`config.mk`:
```
export PLATFORM = asap7
export DESIGN_NAME = npu_stream_master
export DESIGN_NICKNAME = d
export VERILOG_FILES = /design/src/rtl/npu_pkg.sv /design/src/rtl/npu_stream_master.sv
export SDC_FILE = /design/constraint.sdc
export NUM_CORES = 1
export LEC_CHECK = 0
export ABC_CLOCK_PERIOD_IN_PS = 507
export BUFFER_PORTS_ARGS = -buffer_cell BUFx2_ASAP7_75t_R
export CAP_MARGIN = 25
export CORE_MARGIN = 0.5
export CORE_UTILIZATION = 52
export CORNER = TC
export DETAILED_ROUTE_END_ITERATION = 8
export PLACE_DENSITY = 0.82
export SLEW_MARGIN = 10
export SYNTH_ARGS = -nofsm -noshare
export SYNTH_HDL_FRONTEND = slang
export SYNTH_SLANG_ARGS = --single-unit
```
`constraint.sdc`:
```
# times in ps, capacitances in fF
create_clock -name clk_i -period 507 [get_ports clk_i]
set_clock_uncertainty 5 [all_clocks]
set_input_delay 101.4 -clock clk_i [delete_from_list [all_inputs] [get_ports clk_i]]
set_output_delay 101.4 -clock clk_i [all_outputs]
set_load 1 [all_outputs]
```
`src/rtl/npu_pkg.sv`:
```
// rtl/npu_pkg.sv - shared NPU register map and stream-master state encoding
package npu_pkg;

    // Register offsets from the NPU base address, shared with the NPU block
    localparam logic [31:0] TypeAddr   = 32'h0;
    localparam logic [31:0] InputAddr  = 32'h4;
    localparam logic [31:0] OutputAddr = 32'h8;

    typedef enum logic [2:0] {
        IDLE,
        CFG,
        WR_IN,
        RD_REQ,
        RD_CAP,
        RESP
    } npu_ms_state_e;

endpackage

```
`src/rtl/npu_stream_master.sv`:
```
// rtl/npu_stream_master.sv - stream-to-NPU register bus master, one element in flight
module npu_stream_master
    import npu_pkg::*;
#(
    parameter int                DWidth   = 32,
    parameter logic [DWidth-1:0] BaseAddr = '0,
    parameter int                CntWidth = 16
) (
    input  logic                clk_i,
    input  logic                rst_i,
    input  logic                type_valid_i,
    output logic                type_ready_o,
    input  logic [DWidth-1:0]   type_i,
    input  logic                in_valid_i,
    output logic                in_ready_o,
    input  logic [DWidth-1:0]   in_data_i,
    output logic                out_valid_o,
    input  logic                out_ready_i,
    output logic [DWidth-1:0]   out_data_o,
    output logic                busy_o,
    output logic [CntWidth-1:0] count_o,
    output logic                npu_cen_o,
    output logic                npu_wen_o,
    output logic [DWidth-1:0]   npu_addr_o,
    output logic [DWidth-1:0]   npu_wdata_o,
    input  logic [DWidth-1:0]   npu_rdata_i
);

    localparam logic [DWidth-1:0] TypeRegAddr   = BaseAddr + DWidth'(TypeAddr);
    localparam logic [DWidth-1:0] InputRegAddr  = BaseAddr + DWidth'(InputAddr);
    localparam logic [DWidth-1:0] OutputRegAddr = BaseAddr + DWidth'(OutputAddr);

    npu_ms_state_e       state_q, state_d;
    logic [DWidth-1:0]   type_q, type_d;
    logic [DWidth-1:0]   opnd_q, opnd_d;
    logic [DWidth-1:0]   result_q, result_d;
    logic [CntWidth-1:0] count_q, count_d;

    // Next-state and register updates; type requests win over operands in IDLE
    always_comb begin
        state_d  = state_q;
        type_d   = type_q;
        opnd_d   = opnd_q;
        result_d = result_q;
        count_d  = count_q;
        unique case (state_q)
            IDLE: begin
                if (type_valid_i) begin
                    type_d  = type_i;
                    state_d = CFG;
                end else if (in_valid_i) begin
                    opnd_d  = in_data_i;
                    state_d = WR_IN;
                end
            end
            CFG: begin
                count_d = '0;
                state_d = IDLE;
            end
            WR_IN:  state_d = RD_REQ;
            RD_REQ: state_d = RD_CAP;
            RD_CAP: begin
                // Read data arrives the cycle after the read request
                result_d = npu_rdata_i;
                state_d  = RESP;
            end
            RESP: begin
                if (out_ready_i) begin
                    count_d = count_q + CntWidth'(1);
                    state_d = IDLE;
                end
            end
            default: state_d = IDLE;
        endcase
    end

    // NPU bus cycle decode; bus is parked at zero whenever no cycle is active
    always_comb begin
        npu_cen_o   = 1'b0;
        npu_wen_o   = 1'b0;
        npu_addr_o  = '0;
        npu_wdata_o = '0;
        unique case (state_q)
            CFG: begin
                npu_cen_o   = 1'b1;
                npu_wen_o   = 1'b1;
                npu_addr_o  = TypeRegAddr;
                npu_wdata_o = type_q;
            end
            WR_IN: begin
                npu_cen_o   = 1'b1;
                npu_wen_o   = 1'b1;
                npu_addr_o  = InputRegAddr;
                npu_wdata_o = opnd_q;
            end
            RD_REQ: begin
                npu_cen_o  = 1'b1;
                npu_addr_o = OutputRegAddr;
            end
            default: begin
                npu_cen_o   = 1'b0;
                npu_wen_o   = 1'b0;
                npu_addr_o  = '0;
                npu_wdata_o = '0;
            end
        endcase
    end

    // Stream handshakes; readies are masked during reset so every output reads 0
    always_comb begin
        type_ready_o = (state_q == IDLE) && !rst_i;
        in_ready_o   = (state_q == IDLE) && !type_valid_i && !rst_i;
        out_valid_o  = (state_q == RESP);
        out_data_o   = result_q;
        busy_o       = (state_q != IDLE);
        count_o      = count_q;
    end

    // State and datapath registers; reset drops any element in flight
    always_ff @(posedge clk_i or posedge rst_i) begin
        if (rst_i) begin
            state_q  <= IDLE;
            type_q   <= '0;
            opnd_q   <= '0;
            result_q <= '0;
            count_q  <= '0;
        end else begin
            state_q  <= state_d;
            type_q   <= type_d;
            opnd_q   <= opnd_d;
            result_q <= result_d;
            count_q  <= count_d;
        end
    end

endmodule

```
* Yosys cells after proc, flatten, opt, wreduce, memory -nomap -nowiden
Cells that the tools add are included.
Storage, ports and cells: flip-flop bits (word level) 115, input bits 101, output and inout bits 118, logic and storage cells 38
Cells by class: add/subtract/negate cells 1, equal/unequal tests 7, muxes and demuxes 10, bitwise logic cells 1, reduce and logical (&&, ||, !) cells 14
Operators with widths (number):
- 32-bit case mux with 2 select lines | 1
- 16-bit case mux with 2 select lines | 1
- 16-bit by 1-bit adder with 16-bit output, second input constant | 1
- 16-bit two-way mux | 1
- 3-bit case mux with 5 select lines | 1
- 3-bit two-way mux | 3
- 4-bit case mux with 2 select lines | 1
- 3-bit by 2-bit == test with 1-bit output, second input constant | 2
- 3-bit == test, second input constant | 2
- 2-bit AND reduction | 3
- 3-bit by 1-bit == test with 1-bit output, second input constant | 1
- 1-bit logical AND | 3
- 3-bit logical NOT | 1
- 3-bit != test, second input constant | 1
- 3-bit AND reduction | 1
- 3-bit nonzero test | 1
- 3-bit OR reduction | 1
- 1-bit logical NOT | 2
- 1-bit two-way mux | 2
- 2-bit by 1-bit != test with 1-bit output, second input constant | 1
- 2-bit nonzero test | 1
- 2-bit OR reduction | 1
- 1-bit NOT | 1

* Depth between registers and ports, before layout
Gate-level depths: netlist of the first run.
depth in word-level cells 3, mapped depth 9, depth with buffers taken out 5

* Worst setup path before layout of the first run
Ideal clock, no wire load.
path kind flip-flop to output port, from register state_q[1], to output npu_wen_o, arrival 238.3 ps, required time 400.6 ps, slack 162.3 ps, stages on the path, launching flop included 6, buffers on the path 2, cells stage by stage DFFASRHQNx1 -> INVx1 -> OR3x1 -> BUFx2 -> BUFx2 -> NAND2x1
On the way: cells in the longest elaborated chain, start to end 3, elaborated cells on any way between the ends 4, those cells by class 2 x eq/ne; 1 x mux; 1 x reduce/logical
Ends and longest elaborated chain:
- start, declared | line npu_stream_master.sv:33 | npu_ms_state_e state_q, state_d;
- start signal, assigned | line npu_stream_master.sv:128 | state_q <= state_d;
- 3-bit by 2-bit == test with 1-bit output / 3-bit by 1-bit == test with 1-bit output (equally long branches) | line npu_stream_master.sv:83 | unique case (state_q)
- 2-bit OR reduction (no source line) (*)
- 1-bit two-way mux (*) | line npu_stream_master.sv:83
- end, declared | line npu_stream_master.sv:23 | output logic npu_wen_o,
Every way passes the cells marked *; elsewhere a longest branch is shown, timed or not.

* Final worst setup path of the first run
from register state_q[2], to output npu_wdata_o[16]
On the way: cells in the longest elaborated chain, start to end 2, elaborated cells on any way between the ends 3, those cells by class 2 x eq/ne; 1 x mux
Ends and longest elaborated chain:
- 3-bit by 2-bit == test with 1-bit output / 3-bit by 1-bit == test with 1-bit output (equally long branches) | line npu_stream_master.sv:83
- 32-bit case mux with 2 select lines (*) | line npu_stream_master.sv:83
- end, declared | line npu_stream_master.sv:25 | output logic [DWidth-1:0] npu_wdata_o,
Marks and branches as above.

==> results of run 1 <==
layout by cell type, fill, tap and decap left out, types with 2 or more instances in the layout:
cell	Yosys	final
BUFx2	60	190
DFFASRHQNx1	115	115
TIEHIx1	1	115
NAND2x1	104	104
OA21x2	98	98
INVx1	57	56
OAI22x1	32	32
TIELOx1	1	30
BUFx10	0	19
OR3x1	11	11
AND3x1	9	9
OAI21x1	8	8
OR5x1	5	5
AO21x1	5	5
AND2x2	5	5
INVx3	0	5
OR2x2	4	4
XNOR2x2	3	3
BUFx8	0	3
BUFx6f	1	3
BUFx3	5	3
NOR2x1	2	2
OR4x1	2	2
AND3x2	2	2
OA211x2	2	2
AOI21x1	2	2
INVx5	0	2
worst paths after layout:
kind,depth (start not counted),to,slack [ps]
setup / recovery,4,npu_wdata_o[16],21
hold / removal,2,out_data_o[29]$_DFFE_PP0P_,37
setup reg to reg,6,opnd_q[3]$_DFFE_PP0P_,160
hold reg to reg,2,out_data_o[26]$_DFFE_PP0P_,65
max in group asynchronous,3,type_q[13]$_DFFE_PP0P_,310
min in group asynchronous,2,count_o[2]$_DFFE_PP0P_,48
layer usage:
metal	wire length (um)	part of all wire, %	up-vias
M1	-	-	2151
M2	538	33	3125
M3	794	49	459
M4	162	9.9	174
M5	141	8.6	2
M6	0	0	0
M7	0	0	-
where the power goes:
part	internal [mW]	total, mW	switching, mW
sequential	0.432	0.539	0.107
clock	0.191	0.301	0.110
combinational	0.306	0.559	0.253
worst max-delay path, cell delays in order (launching register included):
cell         delay, ps
DFFASRHQNx1         88
NAND2x1             35
OR2x2              100
OAI22x1             30
BUFx2               29
area by class of cell:
class                   instances  area share (%)
repair buffers                194            13.7
flip-flops and latches        115            41.6
well taps                      92            2.56
clock inverters                 6           0.473
tie cells                     145            6.05
clock buffers                  25            4.44
multi-input cells             296            28.7
inverters                      57            2.41
through the flow:
stage               utilization, %  worst slack (ps)
floorplan                        -              92.9
global placement              64.6               122
detailed placement            64.6               114
CTS                           67.9              28.1
global route                  67.9              9.03
finish                        67.9              20.8
registers in the layout, summed over array words and instances (netlist names):
register    cells
count_o        16
opnd_q         32
out_data_o     32
state_q         3
type_q         32
cells by family after synthesis:
kind of cell              after synthesis  share of synthesized area (%)
AOI/OAI and AO/OA                     148                           20.5
xor gates and xnor gates                4                          0.808
buffers and inverters                 123                           9.17
DFF                                   115                           53.7
other                                   2                          0.108
and+or+nand+nor                       144                           15.8
==> results.md, run 1 <==
* Die Width at between 10 and 15 um
* CTS root buffer: BUFx4
* Reg area at roughly 44 um2
* Diodes inserted at 0
* Drt drc at 0
* First-pass GRT wire length at around 2600 um
* Post-DRT Antenna Nets at 0
* Bufs on Longest Clock Path at 2
* Setup TNS at 0 ps
* Area grow syn2layout at 29.0%
* Sink Count at 115
* Min-delay src: npu_rdata_i[29]
* DRT iter0 DRCs at 191
* Final Max Tran Viols at 0
* Number of vias per cell at 6.36
* # IOs at 219
* Period utilisation layout at approximately 96%
* #FFs+latches synth at about 120
* Peak supply drop at 0.00434 V
* Busiest layer in global routing: M2
* Largest net degree at the start of global routing at 65
* Area of the multi-input gates at around 30 um2
* Async SR Flop Fraction at 100%
* Clock Latency Late Sink at 82 ps
* Synth Instances at between 500 and 600
* GP Congestion at between 0.5 and 0.6
* Final instance area at ~100 um2
* Post-placement cell area at between 90 and 100 um2
* Lkg Pwr at 72.1 nW
* Worst-path clk slew at ~14 ps
* Height of the die at between 10 and 15 um
* Fmax at between 2000 and 2500 MHz
* Post-Layout Cell Count at 930
* GR Layer Usage M2 at approximately 24%
* Cts hold-fix bufs at 0
* Dpl cells at roughly 900
* Cts bufs inserted at 17
* Drt first pass iters at 4
* Layout fillers at approximately 820
* Yosys Warn Count at 1
* Count leader, synth: DFFASRHQNx1
* Seq/Total Area, Yosys at 53.7%
* GR Util All Layers at between 10% and 20%
* Rel. slew slack at a little over a third
* Total core area at around 150 um2
* Full die area at ~180 um2
* Slew @ Worst Pin at between 200 and 250 ps
* Fin. Hold Viols at 0
* Via Count at 5911
* Pwr Density at 13400 nW/um2
* Status: finished clean
* Post-synthesis average cell area at ~0.15 um2
* Routed Wire Length at about 1600 um
* Share of layout cells above drive strength 1 at around two fifths
* CTS tree: built
* M4 Use GR at approximately 3.6%
* Total gr overflow at 0
* Synthesized area at approximately 81 um2
* Number of global-route vias before repair at around 5600
* Ranking of synthesized cells by area: DFFASRHQNx1 54%, OA21x2 12%, NAND2x1 11%, OAI22x1 5.7%, BUFx2 5.4%
* Largest area contributor in the netlist: DFFASRHQNx1
* Crit Path Max Fanout at 34
* Worst r2r src: state_q[1]$_DFFE_PP0P_
* M3 GRT Util at 21.4%
* Worst hold path class: in -> reg
* WP data required at roughly 400 ps
* Row Count at 46
* Detail Placement HPWL at between 1000 and 1500 um
* Setup crit start: state_q[2]$_DFFE_PP0P_
* Maxcap violations at 0
* Startpoint types: flip-flop
* # setup viols final at 0
* Initial Util at between 50 and 60%
* Post-synth top flop: DFFASRHQNx1
* PostCTS Resize Cnt at 0
* Port Buffers at between 150 and 200
* Yosys top cell area share at a little over half
* Post CTS Setup Buffer Count at 0
* WL/cell at around 1.8 um
* RSZ-0062 raised after global routing: false
* Nets@finish at about 930
* Min cycle time layout at 486 ps
* H-tree depth at 4
* Crit end category: output port
* CP arrival at roughly 380 ps
* WHS at 36.6 ps
* Most frequent cells after synthesis: 115 x DFFASRHQNx1, 104 x NAND2x1, 98 x OA21x2
* Crit Path Class: reg -> out
* Power consumption at ~1.4 mW
* Yosys cell types at 25
Power figures use the tool's default switching activity.
==> inputs of run 2 (changes only) <==
--- a/config.mk
+++ b/config.mk
@@ -12,7 +12,7 @@
 export CORE_UTILIZATION = 52
 export CORNER = TC
 export DETAILED_ROUTE_END_ITERATION = 8
-export PLACE_DENSITY = 0.82
+export PLACE_DENSITY = 0.83
 export SLEW_MARGIN = 10
 export SYNTH_ARGS = -nofsm -noshare
 export SYNTH_HDL_FRONTEND = slang
==> run 2 against run 1 <==
  * Register-to-register slack worse by 2 ps
  * Via count down 1.8%
  * Clock-buffer cell count down 2
  * Maximum frequency up 0.84%
  * Hold slack better by 0.35 ps
  * Final cell count up 0.22%
  * Critical path depth unchanged
  * Worst setup slack better by 4.0 ps
  * Sequential share of layout area down 0.11 points
  * Critical path type unchanged
  * Largest cell class unchanged
  * Largest power group unchanged
==> results.md, run 2 (same netlist as run 1, synthesis figures left out) <==
* Total core area at 154 um2
* Bufs on Longest Clock Path at 2
* Drt drc at 0
* Share of layout cells above drive strength 1 at slightly above 40%
* Post-DRT Antenna Nets at 0
* R2R depth at 6
* WHS at roughly 37 ps
* Post-Layout Cell Count at just over 900
* CP arrival at ~380 ps
* DR WL M3 at ~750 um
* Worst hold path class: in -> reg
* Number of vias per cell at roughly 6.2
* Area grow syn2layout at 29.4%
* Diodes inserted at 0
* Crit Path Class: reg -> out
* DR WL M4 at approximately 190 um
* # setup viols final at 0
* Post-route setup slack at 24.9 ps
* Via Count at between 5000 and 6000
* Pwr Density at 13400 nW/um2
* Clock Latency Late Sink at between 80 and 90 ps
* WP data required at about 400 ps
* Final instance area at roughly 110 um2
* DRT iter0 DRCs at ~170
* Post CTS Setup Buffer Count at 0
* Row Count at 46
* Period utilisation layout at between 90% and 100%
* Number of global-route vias before repair at between 5000 and 6000
* H-tree depth at 4
* WL/cell at between 1.5 and 2 um
* GR Util All Layers at between 10% and 20%
* CP max-delay cell: OR2x2
* Setup TNS at 0 ps
* Most frequent cells in the layout: 188 x BUFx2, 115 x DFFASRHQNx1, 115 x TIEHIx1
* CTS root buffer: BUFx4
* Drt first pass iters at 4
* # IOs at ~220
* GP Congestion at around 0.56
* Initial Util at 52.6%
* Dpl cells at 900
* Height of the die at ~13 um
* Top delay family on crit path: simple AND/OR/NAND/NOR gates
* Bufs and invs on worst path at 1
* Crit end category: output port
* Total gr overflow at 0
* Wl on M2 at between 500 and 600 um
* Number of cells on the critical path at 4
* Rel. slew slack at about 29%
* Layout fillers at between 700 and 800
* Port Buffers at roughly 190
* Lkg Pwr at between 70 and 80 nW
* Cts hold-fix bufs at 0
* Power consumption at approximately 1.4 mW
* Final Core Density at between 60% and 70%
* Status: finished clean
* First-pass GRT wire length at around 2600 um
* Worst-path clk slew at 15 ps
* Area of the multi-input gates at between 30 and 40 um2
* Nets@finish at around 930
* CTS tree: built
* Startpoint types: flip-flop
* RSZ-0062 raised after global routing: false
* Fin. Hold Viols at 0
* Die Width at about 13 um
* Crit Path Max Fanout at 34
* Fmax at 2070 MHz
* Routed Wire Length at ~1600 um
* Worst-path cell chain: NAND2x1 > OR2x2 > OAI22x1 > BUFx2
* Post-placement cell area at 99.7 um2
* Most common cell after layout, fill and taps aside: BUFx2
* Cts bufs inserted at 17
* Maxcap violations at 0
* Sink Count at 115
* Full die area at 182 um2
* Largest net degree at the start of global routing at 65
* Slowest cell delay on critical path at approximately 100 ps
* Slew @ Worst Pin at around 230 ps
* Post-place setup slack at ~120 ps
* Min cycle time layout at approximately 480 ps
* Top layer in use: M5
* Hold depth at 2
* Peak supply drop at 0.00375 V
* Final Max Tran Viols at 0
* PostCTS Resize Cnt at 0
* Reg area at ~44 um2
* Detail Placement HPWL at approximately 1200 um
run 2: layout make-up:
cell class	count	share of cell area [%]
Sequential cell	115	41.5
Multi-Input combinational cell	296	28.6
Timing Repair Buffer	195	13.8
Tie cell	145	6.04
Clock buffer	23	4.34
Tap cell	92	2.55
Inverter	57	2.40
Clock inverter	9	0.736
run 2: final timing paths:
kind	end	slack, ps	start
max reg2reg	opnd_q[7]$_DFFE_PP0P_	158	state_q[1]$_DFFE_PP0P_
min	out_data_o[30]$_DFFE_PP0P_	37	npu_rdata_i[30]
max in group asynchronous	opnd_q[16]$_DFFE_PP0P_	310	rst_i
min in group asynchronous	count_o[14]$_DFFE_PP0P_	60	rst_i
max	npu_wdata_o[17]	25	state_q[2]$_DFFE_PP0P_
min reg2reg	out_data_o[18]$_DFFE_PP0P_	66	out_data_o[18]$_DFFE_PP0P_
run 2: layer usage:
layer  up-vias  global-route usage, %
M2        3073                   23.8
M7           -                      0
M1        2155                      -
M3         422                   20.5
M5           0                   6.41
M4         155                   4.47
M6           0                      0
run 2: report_power, final:
part	internal, mW	switching (mW)
registers	0.432	0.106
logic	0.307	0.252
clock network	0.193	0.117
total	0.931	0.475
==> inputs of run 3 (changes only) <==
--- a/config.mk
+++ b/config.mk
@@ -8,11 +8,13 @@
 export ABC_CLOCK_PERIOD_IN_PS = 507
 export BUFFER_PORTS_ARGS = -buffer_cell BUFx2_ASAP7_75t_R
 export CAP_MARGIN = 25
+export CORE_ASPECT_RATIO = 2
 export CORE_MARGIN = 0.5
 export CORE_UTILIZATION = 52
 export CORNER = TC
 export DETAILED_ROUTE_END_ITERATION = 8
 export PLACE_DENSITY = 0.83
+export REMOVE_ABC_BUFFERS = 1
 export SLEW_MARGIN = 10
 export SYNTH_ARGS = -nofsm -noshare
 export SYNTH_HDL_FRONTEND = slang
==> run 3 against run 2 <==
  * Via count down 1.6%
  * Global-route usage is 0.61 points lower
  * Final cell count up 3.8%
  * Power decreased by 2.2%
  * Die area rose by 0.83%
  * Utilization grew 0.64 points
  * Register-to-register slack worse by 4 ps
  * Sequential share of layout area down 0.19 points
  * Sequential power about the same
  * First-iteration DRC count down 17%
==> results.md, run 3 (same netlist as run 1, synthesis figures left out) <==
* Total core area at 154 um2
* Int Pwr at 0.909 mW
* Setup TNS at 0 ps
* Maxcap violations at 0
* RSZ-0062 raised after global routing: false
* Cts bufs inserted at 17
* Reg2Reg Setup Slack at between 150 and 200 ps
* Worst hold path class: in -> reg
* Most frequent cells in the layout: 191 x BUFx2, 115 x DFFASRHQNx1, 115 x TIEHIx1
* Die Width at 9.84 um
* Post-place setup slack at ~120 ps
* WP data required at roughly 400 ps
* DR WL M4 at around 180 um
* Cts hold-fix bufs at 0
* Number of global-route vias before repair at about 5600
* Clock Power Share at around a fifth
* Area grow syn2layout at 29.9%
* Pwr Density at 13000 nW/um2
* Drt first pass iters at 3
* WL/cell at 1.59 um
* Worst-path cell chain: NAND2x1 > OR2x2 > OAI22x1 > BUFx2
* Fin. Hold Viols at 0
* CTS tree: built
* Rel. slew slack at 39.3%
* Part of the power in registers at 39.1%
* CTS root buffer: BUFx4
* Total gr overflow at 0
* Crit end category: output port
* Final Max Tran Viols at 0
* Combinational Power Share at between 40% and 50%
* Sw frac at 33.9%
* Diodes inserted at 0
* Row Count at 65
* Final Core Density at 68.7%
* Top delay family on crit path: simple AND/OR/NAND/NOR gates
* Fmax at 2090 MHz
* First-pass GRT wire length at around 2500 um
* DR WL M3 at 717 um
* H-tree depth at 4
* Post CTS Setup Buffer Count at 0
* Sink Count at 115
* Wl on M2 at 536 um
* WHS at between 30 and 40 ps
* Peak supply drop at about 0.0035 V
* Crit Path Max Fanout at 34
* Net Switching at 0.466 mW
* Post-Layout Cell Count at approximately 970
* Full die area at ~180 um2
* Power consumption at about 1.4 mW
* Slew @ Worst Pin at 194 ps
* # setup viols final at 0
* Startpoint types: flip-flop
* Port Buffers at roughly 190
* Clock Latency Late Sink at 81 ps
* GP Congestion at 0.567
* Largest net degree at the start of global routing at 65
* Worst-path clk slew at around 14 ps
* Post-placement cell area at roughly 100 um2
* GR Util All Layers at 10.4%
* CP arrival at between 300 and 400 ps
* Nets@finish at roughly 930
* Period utilisation layout at 94.2%
* Lkg Pwr at slightly above 70 nW
* Most common cell after layout, fill and taps aside: BUFx2
* Initial Util at around 53%
* Slowest cell delay on critical path at 98 ps
* Min cycle time layout at about 480 ps
* Number of vias per cell at between 5 and 6
* # IOs at approximately 220
* PostCTS Resize Cnt at 0
* Height of the die at around 19 um
* Drt drc at 0
* Post-DRT Antenna Nets at 0
* Bufs and invs on worst path at 1
* Share of layout cells above drive strength 1 at around two fifths
* Status: finished clean
* Bufs on Longest Clock Path at 2
* Final instance area at 106 um2
* Post-route setup slack at 29.5 ps
* Routed Wire Length at between 1500 and 2000 um
* Dpl cells at 936
* Crit Path Class: reg -> out
* DRT iter0 DRCs at 143
* Via Count at around 5700
* CP max-delay cell: OR2x2
* Detail Placement HPWL at ~1100 um
## run 3: cell types whose count changed in the layout (fill, tap and decap cells not counted), sizes merged
cell	before	now
INV	66	65
BUF	218	216
## run 3: path summary, 6_finish.rpt
path,endpoint,cells past startpoint,startpoint
max in group asynchronous,type_q[1]$_DFFE_PP0P_,3,rst_i
min in group asynchronous,state_q[1]$_DFFE_PP0P_,2,rst_i
setup / recovery,npu_wdata_o[2],4,state_q[2]$_DFFE_PP0P_
setup reg to reg,opnd_q[11]$_DFFE_PP0P_,6,state_q[1]$_DFFE_PP0P_
hold reg to reg,out_data_o[28]$_DFFE_PP0P_,2,out_data_o[28]$_DFFE_PP0P_
hold / removal,type_q[10]$_DFFE_PP0P_,2,type_i[10]
## run 3: power groups by stage
stage	combinational, mW	clock, mW	sequential (mW)
after floorplan	0.416	0	0.529
after global placement	0.545	0	0.543
after detailed placement	0.555	0	0.541
after CTS	0.557	0.286	0.538
after global routing	0.583	0.295	0.544
final	0.555	0.282	0.538
## run 3: layout make-up
cell class / instances / area, um2
clock buffers: 23 / 4.14
clock inverters: 8 / 0.627
fillers: 861 / 48.0
inverters: 57 / 2.52
multi-input cells: 296 / 30.1
flip-flops and latches: 115 / 43.6
well taps: 130 / 3.79
tie cells: 145 / 6.34
repair buffers: 193 / 14.4
## run 3: metal layers
metal / vias to the layer above / track usage (%) / part of all wire [%]
M4: 137 / 4.71 / 12
M1: 2149 / - / -
M5: 0 / 4.68 / 6.9
M2: 2997 / 23.4 / 35
M7: - / 0 / 0
M6: 0 / 0 / 0
M3: 429 / 19.4 / 47
## run 3: worst reg2reg max path, stage delays in order, from the launching register on
cell and delay (ps):
DFFASRHQNx1 82, INVx1 38, OR2x2 37, OR3x1 33
BUFx6f 30, NAND2x1 80, OA21x2 27
